===== src/rtl/timer_gp.sv =====
// General-purpose up-counting timer: prescaler, compare, free-run/periodic/one-shot modes,
// sticky overflow/match flags and a one-cycle irq pulse per flag-set tick.
module timer_gp #(
  parameter int WIDTH   = 32,
  parameter int PRESC_W = 16
) (
  input  logic               i_clock,
  input  logic               i_reset,
  input  logic               i_enable,
  input  logic               i_load,
  input  logic [WIDTH-1:0]   i_load_value,
  input  logic [WIDTH-1:0]   i_compare,
  input  logic [PRESC_W-1:0] i_prescale,
  input  logic [1:0]         i_mode,
  input  logic               i_clear_flags,
  output logic [WIDTH-1:0]   o_value,
  output logic               o_overflow,
  output logic               o_match,
  output logic               o_irq,
  output logic               o_running
);

  typedef enum logic {
    ST_RUN  = 1'b0,
    ST_DONE = 1'b1
  } state_t;

  state_t             state_q, state_d;
  logic [WIDTH-1:0]   cnt_q, cnt_d;
  logic [PRESC_W-1:0] presc_q, presc_d;
  logic               ovf_q, ovf_d;
  logic               match_q, match_d;
  logic               irq_q, irq_d;
  logic               set_ovf, set_match;
  logic               all_ones, hit;

  assign all_ones = (cnt_q == {WIDTH{1'b1}});
  assign hit      = (cnt_q == i_compare);

  always_comb begin
    state_d   = state_q;
    cnt_d     = cnt_q;
    presc_d   = presc_q;
    set_ovf   = 1'b0;
    set_match = 1'b0;

    // A load swallows any tick in the same cycle; the loaded value is first compared on the next tick.
    if (i_load) begin
      cnt_d   = i_load_value;
      presc_d = '0;
      state_d = ST_RUN;
    end else if (i_enable && (state_q == ST_RUN)) begin
      if (presc_q == i_prescale) begin
        presc_d = '0;
        case (i_mode)
          2'b01: begin
            if (hit) begin
              cnt_d     = '0;
              set_match = 1'b1;
            end else begin
              cnt_d   = cnt_q + 1'b1;
              set_ovf = all_ones;
            end
          end
          2'b10: begin
            if (hit) begin
              set_match = 1'b1;
              state_d   = ST_DONE;
            end else begin
              cnt_d   = cnt_q + 1'b1;
              set_ovf = all_ones;
            end
          end
          default: begin
            cnt_d     = cnt_q + 1'b1;
            set_ovf   = all_ones;
            set_match = hit;
          end
        endcase
      end else begin
        presc_d = presc_q + 1'b1;
      end
    end

    // Set beats clear when both happen in the same cycle.
    ovf_d   = set_ovf   | (ovf_q   & ~i_clear_flags);
    match_d = set_match | (match_q & ~i_clear_flags);
    irq_d   = set_ovf | set_match;
  end

  always_ff @(posedge i_clock) begin
    if (i_reset) begin
      state_q <= ST_RUN;
      cnt_q   <= '0;
      presc_q <= '0;
      ovf_q   <= 1'b0;
      match_q <= 1'b0;
      irq_q   <= 1'b0;
    end else begin
      state_q <= state_d;
      cnt_q   <= cnt_d;
      presc_q <= presc_d;
      ovf_q   <= ovf_d;
      match_q <= match_d;
      irq_q   <= irq_d;
    end
  end

  assign o_value    = cnt_q;
  assign o_overflow = ovf_q;
  assign o_match    = match_q;
  assign o_irq      = irq_q;
  assign o_running  = (state_q == ST_RUN);

endmodule


===== config.mk =====
export PLATFORM = asap7
export DESIGN_NAME = timer_gp
export DESIGN_NICKNAME = d
export VERILOG_FILES = /design/src/rtl/timer_gp.sv
export SDC_FILE = /design/constraint.sdc
export NUM_CORES = 1
export LEC_CHECK = 0
export BUFFER_PORTS_ARGS = -buffer_cell BUFx2_ASAP7_75t_R
export CORE_UTILIZATION = 55
export CORNER = BC
export DETAILED_ROUTE_END_ITERATION = 12
export MAX_ROUTING_LAYER = M5
export PLACE_DENSITY = 0.84
export SLEW_MARGIN = 30
export SYNTH_ARGS = -nofsm -noshare
export SYNTH_HDL_FRONTEND = slang
export SYNTH_SLANG_ARGS = --single-unit

===== constraint.sdc =====
# times in ps, capacitances in fF
create_clock -name i_clock -period 620 [get_ports i_clock]
set_input_delay 31 -clock i_clock [delete_from_list [all_inputs] [get_ports i_clock]]
set_output_delay 31 -clock i_clock [all_outputs]
set_load 0.5 [all_outputs]

**After elaboration in Yosys (flattened, before gate mapping)**

Index checks and enable logic that the tools add are counted.

- Bitwise operators: 7
- Add/subtract/negate cells: 2
- Equality and inequality tests: 6
- Reduce and logical (&&, ||, !) cells: 7
- Multiplexer cells: 17

Operator list:

| operator | number |
|---|---|
| 2-to-1 mux 32 bit | 5 |
| one-hot mux 32 bit (2 select lines) | 1 |
| adder 32 x 1 -> 32 bit (second input constant) | 1 |
| equality test 32 bit | 1 |
| equality test 32 bit (second input constant) | 1 |
| adder 16 x 1 -> 16 bit (second input constant) | 1 |
| equality test 16 bit | 1 |
| 2-to-1 mux 16 bit | 1 |
| 2-to-1 mux 1 bit | 10 |
| AND reduction 4 bit | 1 |
| nonzero test 2 bit | 2 |
| OR reduction 2 bit | 2 |
| inequality test 3 bit (second input constant) | 1 |
| OR 1 bit | 3 |
| AND reduction 3 bit | 1 |
| AND 1 bit | 2 |
| equality test 2 x 1 -> 1 bit (second input constant) | 1 |
| equality test 2 bit (second input constant) | 1 |
| inverter 1 bit | 2 |
| logical AND 1 bit | 1 |

- Register bits: 52
- Word-level logic and storage cells: 45
- Input port bits: 87
- Output and inout port bits: 36

**Depth between registers and ports, before layout**

Gate-level depths: netlist of the first run.

- Depth after elaboration: 7
- Depth in mapped cells: 9
- Gate-level depth less buffers: 7

**Least setup slack after synthesis of the first run**

No wires, ideal clock.

- Kind: register to register
- From: reg presc_q[5]
- To: reg cnt_q[21], in the netlist o_value[21]
- Slack: 349.7 ps
- Stages on the path, launching flop included: 9
- Library setup time: 15.1 ps
- Arrival time: 255.3 ps
- Buffers on the path: 1
- Cells stage by stage: DFFHQNx1 XNOR2x2 OR5x1 OR5x1 OR2x2 BUFx2 NOR2x1 AND3x1 OA21x2

- Word-level cells in the longest chain between the ends: 3

Ends and longest elaborated chain:

| item | line | text |
|---|---|---|
| start: declaration | 30 | `logic [PRESC_W-1:0] presc_q, presc_d;` |
| start signal: assignment | 102 | `presc_q <= presc_d;` |
| equality test 16 bit | 53 | `if (presc_q == i_prescale) begin` |
| nonzero test 2 bit (no line) | - |  |
| AND reduction 3 bit (no line) | - |  |
| end signal: assignment | 101 | `cnt_q <= cnt_d;` |
| end: declaration | 29 | `logic [WIDTH-1:0] cnt_q, cnt_d;` |

No other way between the ends.
A chain may end at the register's enable or synchronous reset.

**Final worst setup path of the first run**

- From: reg cnt_q[1], in the netlist o_value[1]
- To: reg cnt_q[7], in the netlist o_value[7]

- Word-level cells in the longest chain between the ends: 6
- Elaborated cells between the ends (all ways): 10

Ends and longest elaborated chain:

| item | line | text |
|---|---|---|
| adder 32 x 1 -> 32 bit or equality test 32 bit (tied branches) | - |  |
| 2-to-1 mux 32 bit, on equally long branches | 66, 57 |  |
| one-hot mux 32 bit (2 select lines) | 55 | `case (i_mode)` |
| 2-to-1 mux 32 bit | 53 |  |
| 2-to-1 mux 32 bit | 52 | `end else if (i_enable && (state_q == ST_RUN)) begin` |
| 2-to-1 mux 32 bit | 48 | `if (i_load) begin` |

Parallel ways exist; a longest one is shown, timed or not. The select of a mux whose other input is x is not followed.

==> results of run 1 <==
==> registers in the layout (all words and copies together), names as in the netlist <==
register / cells
o_overflow: 1
o_irq: 1
o_value: 32
presc_q: 16
o_match: 1
state_q: 1
==> placed cells by master (no fill, tap or decap), drive strengths merged, types with 7 or more instances in the layout <==
cell type	n
AO22	10
AND3	27
AO32	13
NOR2	20
DFFHQN	52
OR3	38
OA21	24
NAND2	28
AND2	17
BUF	132
AOI21	14
XNOR2	48
OR2	18
OA211	7
OR4	25
OR5	11
AO21	21
INV	46
==> report_power, final <==
part           leakage [nW]  switching, mW  internal [mW]  total [mW]
sequential             8.47        0.00857          0.131       0.139
combinational          32.2         0.0279         0.0432      0.0712
clock                 0.391         0.0407         0.0190      0.0597
==> cells in the mapped netlist, types with 6 or more instances <==
cell,n,area share (%)
AO32x1_ASAP7_75t_R,13,2.7
OA211x2_ASAP7_75t_R,7,1.5
DFFHQNx1_ASAP7_75t_R,52,27
NAND2x1_ASAP7_75t_R,28,4.4
AND2x2_ASAP7_75t_R,17,2.7
OR2x2_ASAP7_75t_R,18,2.8
OAI21x1_ASAP7_75t_R,6,1.3
OR5x1_ASAP7_75t_R,11,2.3
AO22x1_ASAP7_75t_R,10,2.4
AO21x1_ASAP7_75t_R,20,3.1
INVx1_ASAP7_75t_R,46,3.6
NOR2x1_ASAP7_75t_R,20,3.1
OR4x1_ASAP7_75t_R,25,4.6
AND3x1_ASAP7_75t_R,27,4.2
AOI21x1_ASAP7_75t_R,14,2.9
XNOR2x2_ASAP7_75t_R,48,14
BUFx2_ASAP7_75t_R,16,2.1
OR3x1_ASAP7_75t_R,36,5.6
OA21x2_ASAP7_75t_R,24,4.4
==> area by class of cell <==
type                            count  share of cell area, %
Sequential cell                    52                   23.0
Inverter                           46                   3.05
Timing Repair Buffer              124                   13.7
Multi-Input combinational cell    342                   56.0
Clock buffer                        8                  0.951
Tap cell                           74                   3.27
==> worst max-delay path by stage <==
stage	start	to	slack (ps)	depth (start not counted)
global placement	o_value[11]	o_value[20]	332	7
detailed placement	o_value[1]	o_value[7]	327	7
floorplan	presc_q[5]	o_value[21]	350	8
CTS	o_value[11]	o_value[20]	327	7
global route	o_value[11]	o_value[20]	313	7
finish	o_value[1]	o_value[7]	321	7
==> layer usage <==
layer / up-vias / wire [um]
M2: 2414 / 478
M4: 84 / 148
M3: 358 / 688
M6: 0 / 0
M5: 0 / 80
M1: 1851 / -
M7: - / 0
==> through the flow <==
step	total power, mW	cells
global route	0.277	646
global placement	0.214	636
finish	0.270	646
CTS	0.270	646
floorplan	0.191	460
detailed placement	0.214	636
==> logic make-up after synthesis <==
logic type,synth area share [%]
buffers and inverters,6.59
xor gates and xnor gates,14.1
AOI/OAI and AO/OA,20.8
and+or+nand+nor,31.3
DFF,27.2
==> what timing repair did <==
item | in CTS | in global routing
hold buffers | 2 | 0
hold endpoints to repair | 2 | 0
resized for setup | 0 | 0
setup buffers | 0 | 0
==> worst register-to-register path: cells and delay by family (launching register included) <==
kind / cells / stage delay [ps]
xor+xnor: 1 / 32
simple gates: 4 / 153
compound gates: 2 / 53
flops: 1 / 61
==> metrics.txt, run 1 <==
# TYPE chip_impl_metric gauge
chip_impl_metric{name="fin_ws",unit="ps"} 321
chip_impl_metric{name="max-clock-path-buffers",unit=""} 2
chip_impl_metric{name="p_per_area",unit="nW/um^2"} 4100
chip_impl_info{name="holdCritPathClass",value="in2reg"} 1
chip_impl_info{name="crit_family",value="simple AND/OR/NAND/NOR gates"} 1
chip_impl_metric{name="mappedNetlistArea",unit="sq um"} 55.8
chip_impl_metric{name="area_delta_synth_final",unit="%"} 18.2
chip_impl_info{name="cpMaxStageDelayCell",value="DFFHQNx1_ASAP7_75t_R"} 1
chip_impl_metric{name="use_m2",unit="%"} 24.2
chip_impl_info{name="worst_path_cell_trace",value="XNOR2x2 > OR4x1 > OR4x1 > NOR3x1 > NOR2x1 > AO32x1 > AO21x1"} 1
chip_impl_metric{name="place_worst_setup_slack",unit="ps"} 327
chip_impl_info{name="holdPathEnd",value="o_value[4]"} 1
chip_impl_metric{name="fin_worst_hold_slack",unit="ps"} 2.86
chip_impl_info{name="worst-setup-path-type",value="reg2reg"} 1
chip_impl_metric{name="fp.dieArea",unit="sq um"} 146
chip_impl_metric{name="antenna-diode-count",unit=""} 0
chip_impl_info{name="rsz_0062_raised_after_global_routing",value="no"} 1
chip_impl_metric{name="cts.clk_slew.worst_paths",unit="ps"} 35
chip_impl_metric{name="worst-slew-pin-transition",unit="ps"} 147
chip_impl_metric{name="synth-seq-area-share",unit="%"} 27.2
chip_impl_metric{name="fillerInstances",unit=""} 576
chip_impl_metric{name="die_y",unit="um"} 12.1
chip_impl_metric{name="postSynth.asyncResetShare",unit="%"} 0
chip_impl_metric{name="r2r_setup_slack",unit="ps"} 321
chip_impl_metric{name="cap_violations",unit=""} 0
chip_impl_metric{name="cts_num_sinks",unit=""} 52
chip_impl_metric{name="io_buffers",unit=""} 122
chip_impl_info{name="hold_path_startpoint",value="i_load_value[4]"} 1
chip_impl_metric{name="dp_hpwl",unit="um"} 1120
chip_impl_metric{name="regArea",unit="sq um"} 15.2
chip_impl_metric{name="rr_worst_depth",unit=""} 7
chip_impl_metric{name="clock_skew",unit="ps"} 5.02
chip_impl_metric{name="hold_path_depth",unit=""} 3
chip_impl_metric{name="utilization",unit="%"} 65.7
chip_impl_metric{name="post_synth.cell_area_avg",unit="sq um"} 0.121
chip_impl_metric{name="number_of_optimization_iterations_in_the_first_detailed_route_pass",unit=""} 4
chip_impl_metric{name="syn-num-nets",unit=""} 547
chip_impl_metric{name="post_route_cells_drive_above_1_share",unit="%"} 43.7
chip_impl_info{name="rr_startpoint",value="o_value[1]"} 1
chip_impl_metric{name="area_occupied_by_multi_input_gates",unit="sq um"} 36.9
chip_impl_metric{name="wire_length_of_the_first_global_routing_pass",unit="um"} 2240
chip_impl_info{name="clk_root_buffer_cell",value="BUFx2_ASAP7_75t_R"} 1
chip_impl_metric{name="wire_per_inst",unit="um"} 2.16
chip_impl_metric{name="cts_max_level",unit=""} 2
chip_impl_metric{name="yosys_reg_bits",unit=""} 52
chip_impl_metric{name="netlist_instances",unit=""} 460
chip_impl_metric{name="post_dp_area",unit="sq um"} 65.2
chip_impl_metric{name="timing.critical_path.fanout_max",unit=""} 15
chip_impl_info{name="tritoncts_clock_tree",value="done"} 1
chip_impl_metric{name="max_freq",unit="GHz"} 3.35
chip_impl_metric{name="cts_bufs_inserted",unit=""} 5
chip_impl_metric{name="maxSlewHeadroom",unit="%"} 54.0
chip_impl_metric{name="first_global_vias",unit=""} 4629
chip_impl_metric{name="grt-ovfl-total",unit=""} 0
chip_impl_metric{name="routed_via_density",unit=""} 7.29
chip_impl_metric{name="final_hold_viol_count",unit=""} 0
chip_impl_metric{name="cpPeakStageDelay",unit="ps"} 61
chip_impl_metric{name="worst-endpoint-arrival",unit="ps"} 344
chip_impl_metric{name="grt.m3_usage",unit="%"} 24.2
chip_impl_metric{name="grt.m4_usage",unit="%"} 3.86
chip_impl_metric{name="crit_buf_inv",unit=""} 0
chip_impl_info{name="crit_top_cell",value="OR4x1_ASAP7_75t_R"} 1
chip_impl_metric{name="die_width",unit="um"} 12.1
chip_impl_info{name="global_route.peak_usage_layer",value="M2"} 1
chip_impl_metric{name="finalWeightedCongestion",unit=""} 0.704
chip_impl_metric{name="global_route.usage.total",unit="%"} 15.2
chip_impl_metric{name="grt_max_degree",unit=""} 30
chip_impl_metric{name="initial_utilization",unit="%"} 55.6
chip_impl_info{name="outcome",value="complete, no violations"} 1
chip_impl_metric{name="drc_violations_left",unit=""} 0
chip_impl_metric{name="finalSetupViolCount",unit=""} 0
chip_impl_metric{name="fin_area",unit="sq um"} 65.9
chip_impl_metric{name="routed_wirelength",unit="um"} 1400
chip_impl_metric{name="finalWorstPathRequiredPeriod",unit="ps"} 299
chip_impl_metric{name="route.antenna.remaining_nets",unit=""} 0
chip_impl_metric{name="vdd.ir_drop.worst",unit="mV"} 1.34
chip_impl_metric{name="maxSlewViolCount",unit=""} 0
chip_impl_metric{name="leakagePower",unit="nW"} 41.0
chip_impl_metric{name="core",unit="sq um"} 100
chip_impl_info{name="ys.flop_type",value="DFFHQNx1_ASAP7_75t_R"} 1
chip_impl_metric{name="row_count",unit=""} 37
chip_impl_info{name="timing.rr.end",value="o_value[7]"} 1
chip_impl_metric{name="num_io_pins",unit=""} 123
chip_impl_metric{name="drt_iter0_markers",unit=""} 104
chip_impl_metric{name="dr_total_vias",unit=""} 4707
chip_impl_metric{name="insertion_delay",unit="ps"} 44
chip_impl_metric{name="crit_required",unit="ps"} 665
chip_impl_metric{name="ys.warnings.count",unit=""} 1
chip_impl_metric{name="final_net_count",unit=""} 658
chip_impl_metric{name="fin_crit_sh",unit="%"} 48.2
chip_impl_metric{name="timing.setup.tns",unit="ps"} 0
chip_impl_metric{name="synth_cell_types",unit=""} 32
chip_impl_info{name="worst_setup_path_end_kind",value="register"} 1
chip_impl_info{name="critical_path.startpoint_type",value="register"} 1
No activity file was read; power rests on OpenSTA's default activity.
==> inputs of run 2 (changes only) <==
ABC_AREA = 1   (was not set)
PLACE_DENSITY = 0.82   (was 0.84)
clock period = 310 ps   (was 620 ps; I/O delays follow)
==> metrics.txt, run 2 <==
# TYPE chip_impl_metric gauge
chip_impl_info{name="post_synth_main_area_contributors",value="DFFHQNx1_ASAP7_75t_R 22%, XOR2x2_ASAP7_75t_R 15%, NAND2x1_ASAP7_75t_R 12%"} 1
chip_impl_info{name="layout_common_cells",value="157 x BUFx2_ASAP7_75t_R, 95 x NAND2x1_ASAP7_75t_R, 80 x NOR2x1_ASAP7_75t_R"} 1
chip_impl_metric{name="postSynth.asyncResetShare",unit="%"} 0
chip_impl_metric{name="cap_violations",unit=""} 0
chip_impl_info{name="ys.flop_type",value="DFFHQNx1_ASAP7_75t_R"} 1
chip_impl_metric{name="die_width",unit="um"} 13.2
chip_impl_metric{name="cts_num_sinks",unit=""} 52
chip_impl_info{name="worst-setup-path-type",value="reg2reg"} 1
chip_impl_metric{name="wire_length_of_the_first_global_routing_pass",unit="um"} 2350
chip_impl_metric{name="fin_crit_sh",unit="%"} 84.4
chip_impl_metric{name="detail_route.wirelength.m2",unit="um"} 556
chip_impl_metric{name="insertion_delay",unit="ps"} 46
chip_impl_metric{name="wl_m4",unit="um"} 99
chip_impl_info{name="post_synth_most_frequent_cells",value="95 x NAND2x1_ASAP7_75t_R, 80 x NOR2x1_ASAP7_75t_R, 71 x AOI21x1_ASAP7_75t_R"} 1
chip_impl_info{name="rsz_0062_raised_after_global_routing",value="no"} 1
chip_impl_metric{name="post_layout_total_power",unit="mW"} 0.634
chip_impl_metric{name="cts_bufs_inserted",unit=""} 5
chip_impl_info{name="synth_top_cell_by_area",value="DFFHQNx1_ASAP7_75t_R"} 1
chip_impl_metric{name="crit_required",unit="ps"} 345
chip_impl_metric{name="largest_reg_flops",unit=""} 32
chip_impl_metric{name="worst-endpoint-arrival",unit="ps"} 297
chip_impl_metric{name="row_count",unit=""} 41
chip_impl_metric{name="vdd.ir_drop.worst",unit="mV"} 4.53
chip_impl_metric{name="postCtsHoldBufs",unit=""} 35
chip_impl_metric{name="finalSetupViolCount",unit=""} 0
chip_impl_metric{name="maxSlewViolCount",unit=""} 0
chip_impl_metric{name="yosys_reg_bits",unit=""} 52
chip_impl_metric{name="syn-num-nets",unit=""} 668
chip_impl_metric{name="number_of_optimization_iterations_in_the_first_detailed_route_pass",unit=""} 3
chip_impl_metric{name="cts_max_level",unit=""} 2
chip_impl_metric{name="die_y",unit="um"} 13.2
chip_impl_metric{name="mappedNetlistArea",unit="sq um"} 68.9
chip_impl_metric{name="ys.warnings.count",unit=""} 1
chip_impl_metric{name="clock_skew",unit="ps"} 3.22
chip_impl_metric{name="max-clock-path-buffers",unit=""} 2
chip_impl_metric{name="fp.dieArea",unit="sq um"} 174
chip_impl_info{name="tritoncts_clock_tree",value="done"} 1
chip_impl_metric{name="num_io_pins",unit=""} 123
chip_impl_metric{name="rr_worst_depth",unit=""} 10
chip_impl_metric{name="yosys.area.top_type_share",unit="%"} 22.0
chip_impl_metric{name="cts.clk_slew.worst_paths",unit="ps"} 23
chip_impl_metric{name="synth_cell_types",unit=""} 32
chip_impl_metric{name="drc_violations_left",unit=""} 0
chip_impl_metric{name="core",unit="sq um"} 123
chip_impl_metric{name="fin_worst_hold_slack",unit="ps"} 1.22
chip_impl_metric{name="global_route.usage.total",unit="%"} 13.3
chip_impl_metric{name="final_hold_viol_count",unit=""} 0
chip_impl_metric{name="dr_total_vias",unit=""} 5126
chip_impl_metric{name="grt_max_degree",unit=""} 37
chip_impl_info{name="outcome",value="complete, no violations"} 1
chip_impl_info{name="top_layer_used",value="M5"} 1
chip_impl_metric{name="p_per_area",unit="nW/um^2"} 7680
chip_impl_metric{name="timing.critical_path.fanout_max",unit=""} 12
chip_impl_info{name="critical_path.startpoint_type",value="register"} 1
chip_impl_info{name="holdCritPathClass",value="in2reg"} 1
chip_impl_metric{name="post-cts-setup-buffer-count",unit=""} 0
chip_impl_info{name="yosysMostFrequentCell",value="NAND2x1_ASAP7_75t_R"} 1
chip_impl_metric{name="grt-ovfl-total",unit=""} 0
chip_impl_metric{name="worst-slew-pin-transition",unit="ps"} 121
chip_impl_metric{name="initial_utilization",unit="%"} 56.0
chip_impl_metric{name="leakagePower",unit="nW"} 52.5
chip_impl_metric{name="hold_path_depth",unit=""} 4
chip_impl_metric{name="antenna-diode-count",unit=""} 0
chip_impl_info{name="clk_root_buffer_cell",value="BUFx4_ASAP7_75t_R"} 1
chip_impl_metric{name="post_route_cells_drive_above_1_share",unit="%"} 41.7
chip_impl_info{name="worst_setup_path_end_kind",value="register"} 1
chip_impl_metric{name="first_global_vias",unit=""} 5164
chip_impl_metric{name="synth-seq-area-share",unit="%"} 22.0
chip_impl_metric{name="utilization",unit="%"} 67.1
chip_impl_metric{name="timing.setup.tns",unit="ps"} 0
chip_impl_metric{name="area_delta_synth_final",unit="%"} 19.8
chip_impl_metric{name="dp_hpwl",unit="um"} 1160
chip_impl_metric{name="post_synth.cell_area_avg",unit="sq um"} 0.119
chip_impl_metric{name="fin_ws",unit="ps"} 48.5
chip_impl_metric{name="m3_length",unit="um"} 698
chip_impl_metric{name="drt_iter0_markers",unit=""} 58
chip_impl_metric{name="final_net_count",unit=""} 819
chip_impl_metric{name="place_worst_setup_slack",unit="ps"} 45.8
chip_impl_metric{name="route.antenna.remaining_nets",unit=""} 0
chip_impl_metric{name="finalWorstPathRequiredPeriod",unit="ps"} 262
chip_impl_metric{name="cts.repair.resized",unit=""} 0
chip_impl_metric{name="routed_via_density",unit=""} 6.29
chip_impl_metric{name="wire_per_inst",unit="um"} 1.75
chip_impl_metric{name="max_freq",unit="GHz"} 3.82
chip_impl_metric{name="maxSlewHeadroom",unit="%"} 62.2
chip_impl_metric{name="netlist_instances",unit=""} 581
chip_impl_metric{name="io_buffers",unit=""} 122
chip_impl_metric{name="finalWeightedCongestion",unit=""} 0.647
chip_impl_info{name="layout.cells.most_common",value="BUFx2_ASAP7_75t_R"} 1
chip_impl_metric{name="routed_wirelength",unit="um"} 1430
==> run 2: cell types whose count changed after synthesis, moves of 30 or more <==
| cell | previous run | this run |
|---|---|---|
| AND2x2_ASAP7_75t_R | 17 | 47 |
| NOR2x1_ASAP7_75t_R | 20 | 80 |
| XOR2x2_ASAP7_75t_R | 1 | 65 |
| AOI21x1_ASAP7_75t_R | 14 | 71 |
| NAND2x1_ASAP7_75t_R | 28 | 95 |
| XNOR2x2_ASAP7_75t_R | 48 | 2 |
==> run 2: power by group <==
part / switching [mW] / internal, mW
combinational: 0.106 / 0.109
sequential: 0.0144 / 0.262
clock: 0.0865 / 0.0563
==> run 2: layer usage <==
metal  global-route usage, %  vias to the layer above
M7                         -                        -
M3                      21.2                      265
M2                      22.4                     2668
M1                         -                     2116
M6                         -                        0
M5                      3.63                        0
M4                      2.44                       77
==> run 2: logic make-up after synthesis <==
kind of cell | Yosys count | share of synthesized area [%]
AND/OR/NAND/NOR | 277 | 38.4
flip-flops | 52 | 22.0
AO/OA/AOI/OAI | 102 | 17.1
XOR/XNOR | 70 | 16.3
buffers and inverters | 80 | 6.20
==> run 2: final cells by class <==
type / count / area [sq um]
multi-input combinational: 449 / 49.5
tap: 82 / 2.39
timing repair buffer: 162 / 11.9
clock buffer: 7 / 0.744
sequential: 52 / 15.2
clock inverter: 1 / 0.0729
fill: 664 / 40.5
inverter: 62 / 2.77
==> run 2: stage by stage <==
stage | instances | cell area (sq um)
2_1_floorplan | 581 | 68.9
6_report | 815 | 82.6
3_5_place_dp | 772 | 79.2
3_3_place_gp | 772 | 79.2
4_1_cts | 815 | 82.6
5_1_grt | 815 | 82.6
==> run 2: critical path, cell delays in order, from the launching register on <==
cell and delay, ps:
DFFHQNx1_ASAP7_75t_R 58, XOR2x2_ASAP7_75t_R 32, NAND2x1_ASAP7_75t_R 11, NOR2x1_ASAP7_75t_R 10, NAND2x1_ASAP7_75t_R 9, NOR2x1_ASAP7_75t_R 11, NAND2x1_ASAP7_75t_R 16, OAI21x1_ASAP7_75t_R 34
NOR2x2_ASAP7_75t_R 37, NAND3x1_ASAP7_75t_R 17, AOI21x1_ASAP7_75t_R 11
==> run 2: final timing paths <==
check,start,to,slack (ps)
hold reg to reg,presc_q[4],presc_q[4],46
hold / removal,i_reset,state_q,1
setup / recovery,o_value[0],o_irq,48
setup reg to reg,o_value[0],o_irq,48
==> inputs of run 3 (changes only) <==
ABC_AREA = 0   (was 1)
CORE_UTILIZATION = 54   (was 55)
PLACE_DENSITY = 0.83   (was 0.82)
clock period = 275 ps   (was 310 ps; I/O delays follow)
==> metrics.txt, run 3 (synthesis results as in run 1) <==
# TYPE chip_impl_metric gauge
chip_impl_info{name="outcome",value="complete, no violations"} 1
chip_impl_metric{name="vdd.ir_drop.worst",unit="mV"} 3.33
chip_impl_metric{name="drc_violations_left",unit=""} 0
chip_impl_metric{name="detail_route.wirelength.m2",unit="um"} 501
chip_impl_metric{name="insertion_delay",unit="ps"} 44
chip_impl_metric{name="cts_max_level",unit=""} 2
chip_impl_metric{name="timing.setup.tns",unit="ps"} 0
chip_impl_info{name="worst-setup-path-type",value="reg2reg"} 1
chip_impl_metric{name="first_global_vias",unit=""} 5044
chip_impl_metric{name="die_y",unit="um"} 12.2
chip_impl_metric{name="routed_wirelength",unit="um"} 1540
chip_impl_metric{name="p_per_area",unit="nW/um^2"} 8850
chip_impl_metric{name="die_width",unit="um"} 12.2
chip_impl_metric{name="max-clock-path-buffers",unit=""} 2
chip_impl_metric{name="finalSetupViolCount",unit=""} 0
chip_impl_metric{name="grt_max_degree",unit=""} 29
chip_impl_metric{name="cts_num_sinks",unit=""} 52
chip_impl_metric{name="io_buffers",unit=""} 122
chip_impl_metric{name="cts_bufs_inserted",unit=""} 5
chip_impl_metric{name="maxSlewHeadroom",unit="%"} 72.0
chip_impl_metric{name="wire_length_of_the_first_global_routing_pass",unit="um"} 2400
chip_impl_metric{name="dp_hpwl",unit="um"} 1210
chip_impl_info{name="tritoncts_clock_tree",value="done"} 1
chip_impl_metric{name="wire_per_inst",unit="um"} 2.15
chip_impl_info{name="worst_setup_path_end_kind",value="register"} 1
chip_impl_metric{name="cap_violations",unit=""} 0
chip_impl_info{name="crit_family",value="simple AND/OR/NAND/NOR gates"} 1
chip_impl_metric{name="m3_length",unit="um"} 781
chip_impl_metric{name="cts.clk_slew.worst_paths",unit="ps"} 35
chip_impl_info{name="cpMaxStageDelayCell",value="DFFHQNx1_ASAP7_75t_R"} 1
chip_impl_metric{name="worst-slew-pin-transition",unit="ps"} 89.6
chip_impl_metric{name="num_io_pins",unit=""} 123
chip_impl_metric{name="area_delta_synth_final",unit="%"} 28.6
chip_impl_metric{name="grt-ovfl-total",unit=""} 0
chip_impl_metric{name="worst-endpoint-arrival",unit="ps"} 305
chip_impl_metric{name="leakagePower",unit="nW"} 47.4
chip_impl_metric{name="post_dp_area",unit="sq um"} 68.8
chip_impl_metric{name="final_hold_viol_count",unit=""} 0
chip_impl_metric{name="post_layout_total_power",unit="mW"} 0.635
chip_impl_metric{name="global_route.usage.total",unit="%"} 16.3
chip_impl_metric{name="row_count",unit=""} 37
chip_impl_metric{name="clock_skew",unit="ps"} 4.62
chip_impl_info{name="layout.cells.most_common",value="BUFx2_ASAP7_75t_R"} 1
chip_impl_info{name="holdCritPathClass",value="in2reg"} 1
chip_impl_info{name="layout_common_cells",value="157 x BUFx2_ASAP7_75t_R, 52 x DFFHQNx1_ASAP7_75t_R, 48 x XNOR2x2_ASAP7_75t_R"} 1
chip_impl_metric{name="finalWorstPathRequiredPeriod",unit="ps"} 270
chip_impl_info{name="worst_path_cell_trace",value="XNOR2x2 > OR4x1 > OR4x1 > OR4x1 > AND2x2 > AO21x1 > AOI21x1"} 1
chip_impl_metric{name="post_route_cells_drive_above_1_share",unit="%"} 50.1
chip_impl_metric{name="routed_via_density",unit=""} 7.24
chip_impl_metric{name="timing.critical_path.fanout_max",unit=""} 8
chip_impl_metric{name="finalWeightedCongestion",unit=""} 0.684
chip_impl_metric{name="core",unit="sq um"} 101
chip_impl_metric{name="wl_m4",unit="um"} 165
chip_impl_metric{name="initial_utilization",unit="%"} 55.3
chip_impl_metric{name="fin_area",unit="sq um"} 71.7
chip_impl_metric{name="number_of_optimization_iterations_in_the_first_detailed_route_pass",unit=""} 4
chip_impl_metric{name="fillerInstances",unit=""} 545
chip_impl_metric{name="drt_iter0_markers",unit=""} 83
chip_impl_metric{name="fin_crit_sh",unit="%"} 98.1
chip_impl_info{name="critical_path.startpoint_type",value="register"} 1
chip_impl_metric{name="max_freq",unit="GHz"} 3.71
chip_impl_metric{name="route.antenna.remaining_nets",unit=""} 0
chip_impl_metric{name="fp.dieArea",unit="sq um"} 148
chip_impl_metric{name="maxSlewViolCount",unit=""} 0
chip_impl_metric{name="cpPeakStageDelay",unit="ps"} 52
chip_impl_metric{name="antenna-diode-count",unit=""} 0
chip_impl_metric{name="largest_reg_flops",unit=""} 32
chip_impl_metric{name="dr_total_vias",unit=""} 5180
chip_impl_info{name="clk_root_buffer_cell",value="BUFx2_ASAP7_75t_R"} 1
chip_impl_info{name="rsz_0062_raised_after_global_routing",value="no"} 1
chip_impl_metric{name="crit_required",unit="ps"} 310
chip_impl_metric{name="crit_buf_inv",unit=""} 0
chip_impl_metric{name="final_net_count",unit=""} 728
chip_impl_info{name="crit_top_cell",value="OR4x1_ASAP7_75t_R"} 1
==> run 3: cell count changes in the layout (fill, tap and decap cells not counted), sizes merged, moves of 15 or more <==
cell / change
NOR2: -65
AND3: +16
AND2: -30
XNOR2: +46
AOI21: -57
OR3: +31
INV: -17
OR2: +15
XOR2: -67
OR4: +23
OA21: +21
BUF: +32
NAND2: -72
==> run 3: worst paths after layout <==
| check | startpoint | endpoint | slack, ps | cells after the start |
|---|---|---|---|---|
| setup / recovery | o_value[2] | o_value[9] | 5 | 7 |
| hold / removal | i_load_value[29] | o_value[29] | 2 | 3 |
| setup reg to reg | o_value[2] | o_value[9] | 5 | 7 |
| hold reg to reg | state_q | state_q | 47 | 1 |
==> run 3: metal layers <==
layer / global-route usage, % / vias to the layer above / share of wire (%)
M7: - / - / 0
M6: - / 0 / 0
M5: 4.81 / 0 / 5.6
M4: 3.52 / 101 / 11
M3: 27.3 / 397 / 51
M2: 25.1 / 2692 / 33
M1: - / 1990 / -
==> run 3: cell type report <==
class / count / area [sq um] / area share (%)
inverter: 46 / 2.01 / 2.80
timing repair buffer: 194 / 14.8 / 20.6
sequential: 52 / 15.2 / 21.1
multi-input combinational: 342 / 37.1 / 51.7
tap: 74 / 2.16 / 3.01
clock buffer: 7 / 0.598 / 0.833
==> run 3: worst register-to-register path, stage by stage (launching register included) <==
cell and delay (ps):
DFFHQNx1_ASAP7_75t_R 52, XNOR2x2_ASAP7_75t_R 29, OR4x1_ASAP7_75t_R 31, OR4x1_ASAP7_75t_R 36
OR4x1_ASAP7_75t_R 44, AND2x2_ASAP7_75t_R 35, AO21x1_ASAP7_75t_R 26, AOI21x1_ASAP7_75t_R 9
==> run 3: repair_timing <==
action	4_1_cts	5_1_grt
hold buffers	29	1
setup buffers	0	0
hold endpoints to repair	27	1
gates resized for setup	0	2
setup endpoints to repair	0	8
==> run 3: per-stage QoR <==
stage | instances | worst slack (ps) | hold slack [ps] | util, %
global placement | 678 | 3.04 | 29.9 | 68.2
CTS | 714 | 0.578 | 2.13 | 70.9
finish | 715 | 5.19 | 2.35 | 71.1
global route | 715 | 0.0111 | 0.258 | 71.1
detailed placement | 678 | 0.758 | 30.1 | 68.2
floorplan | 460 | 4.66 | 16.1 | -
==> run 3: report_power, final <==
group          leakage [nW]  total [mW]  switching [mW]  internal, mW
clock                 0.391       0.137          0.0944        0.0424
combinational          38.6       0.193          0.0785         0.114
sequential             8.47       0.305         0.00982         0.295
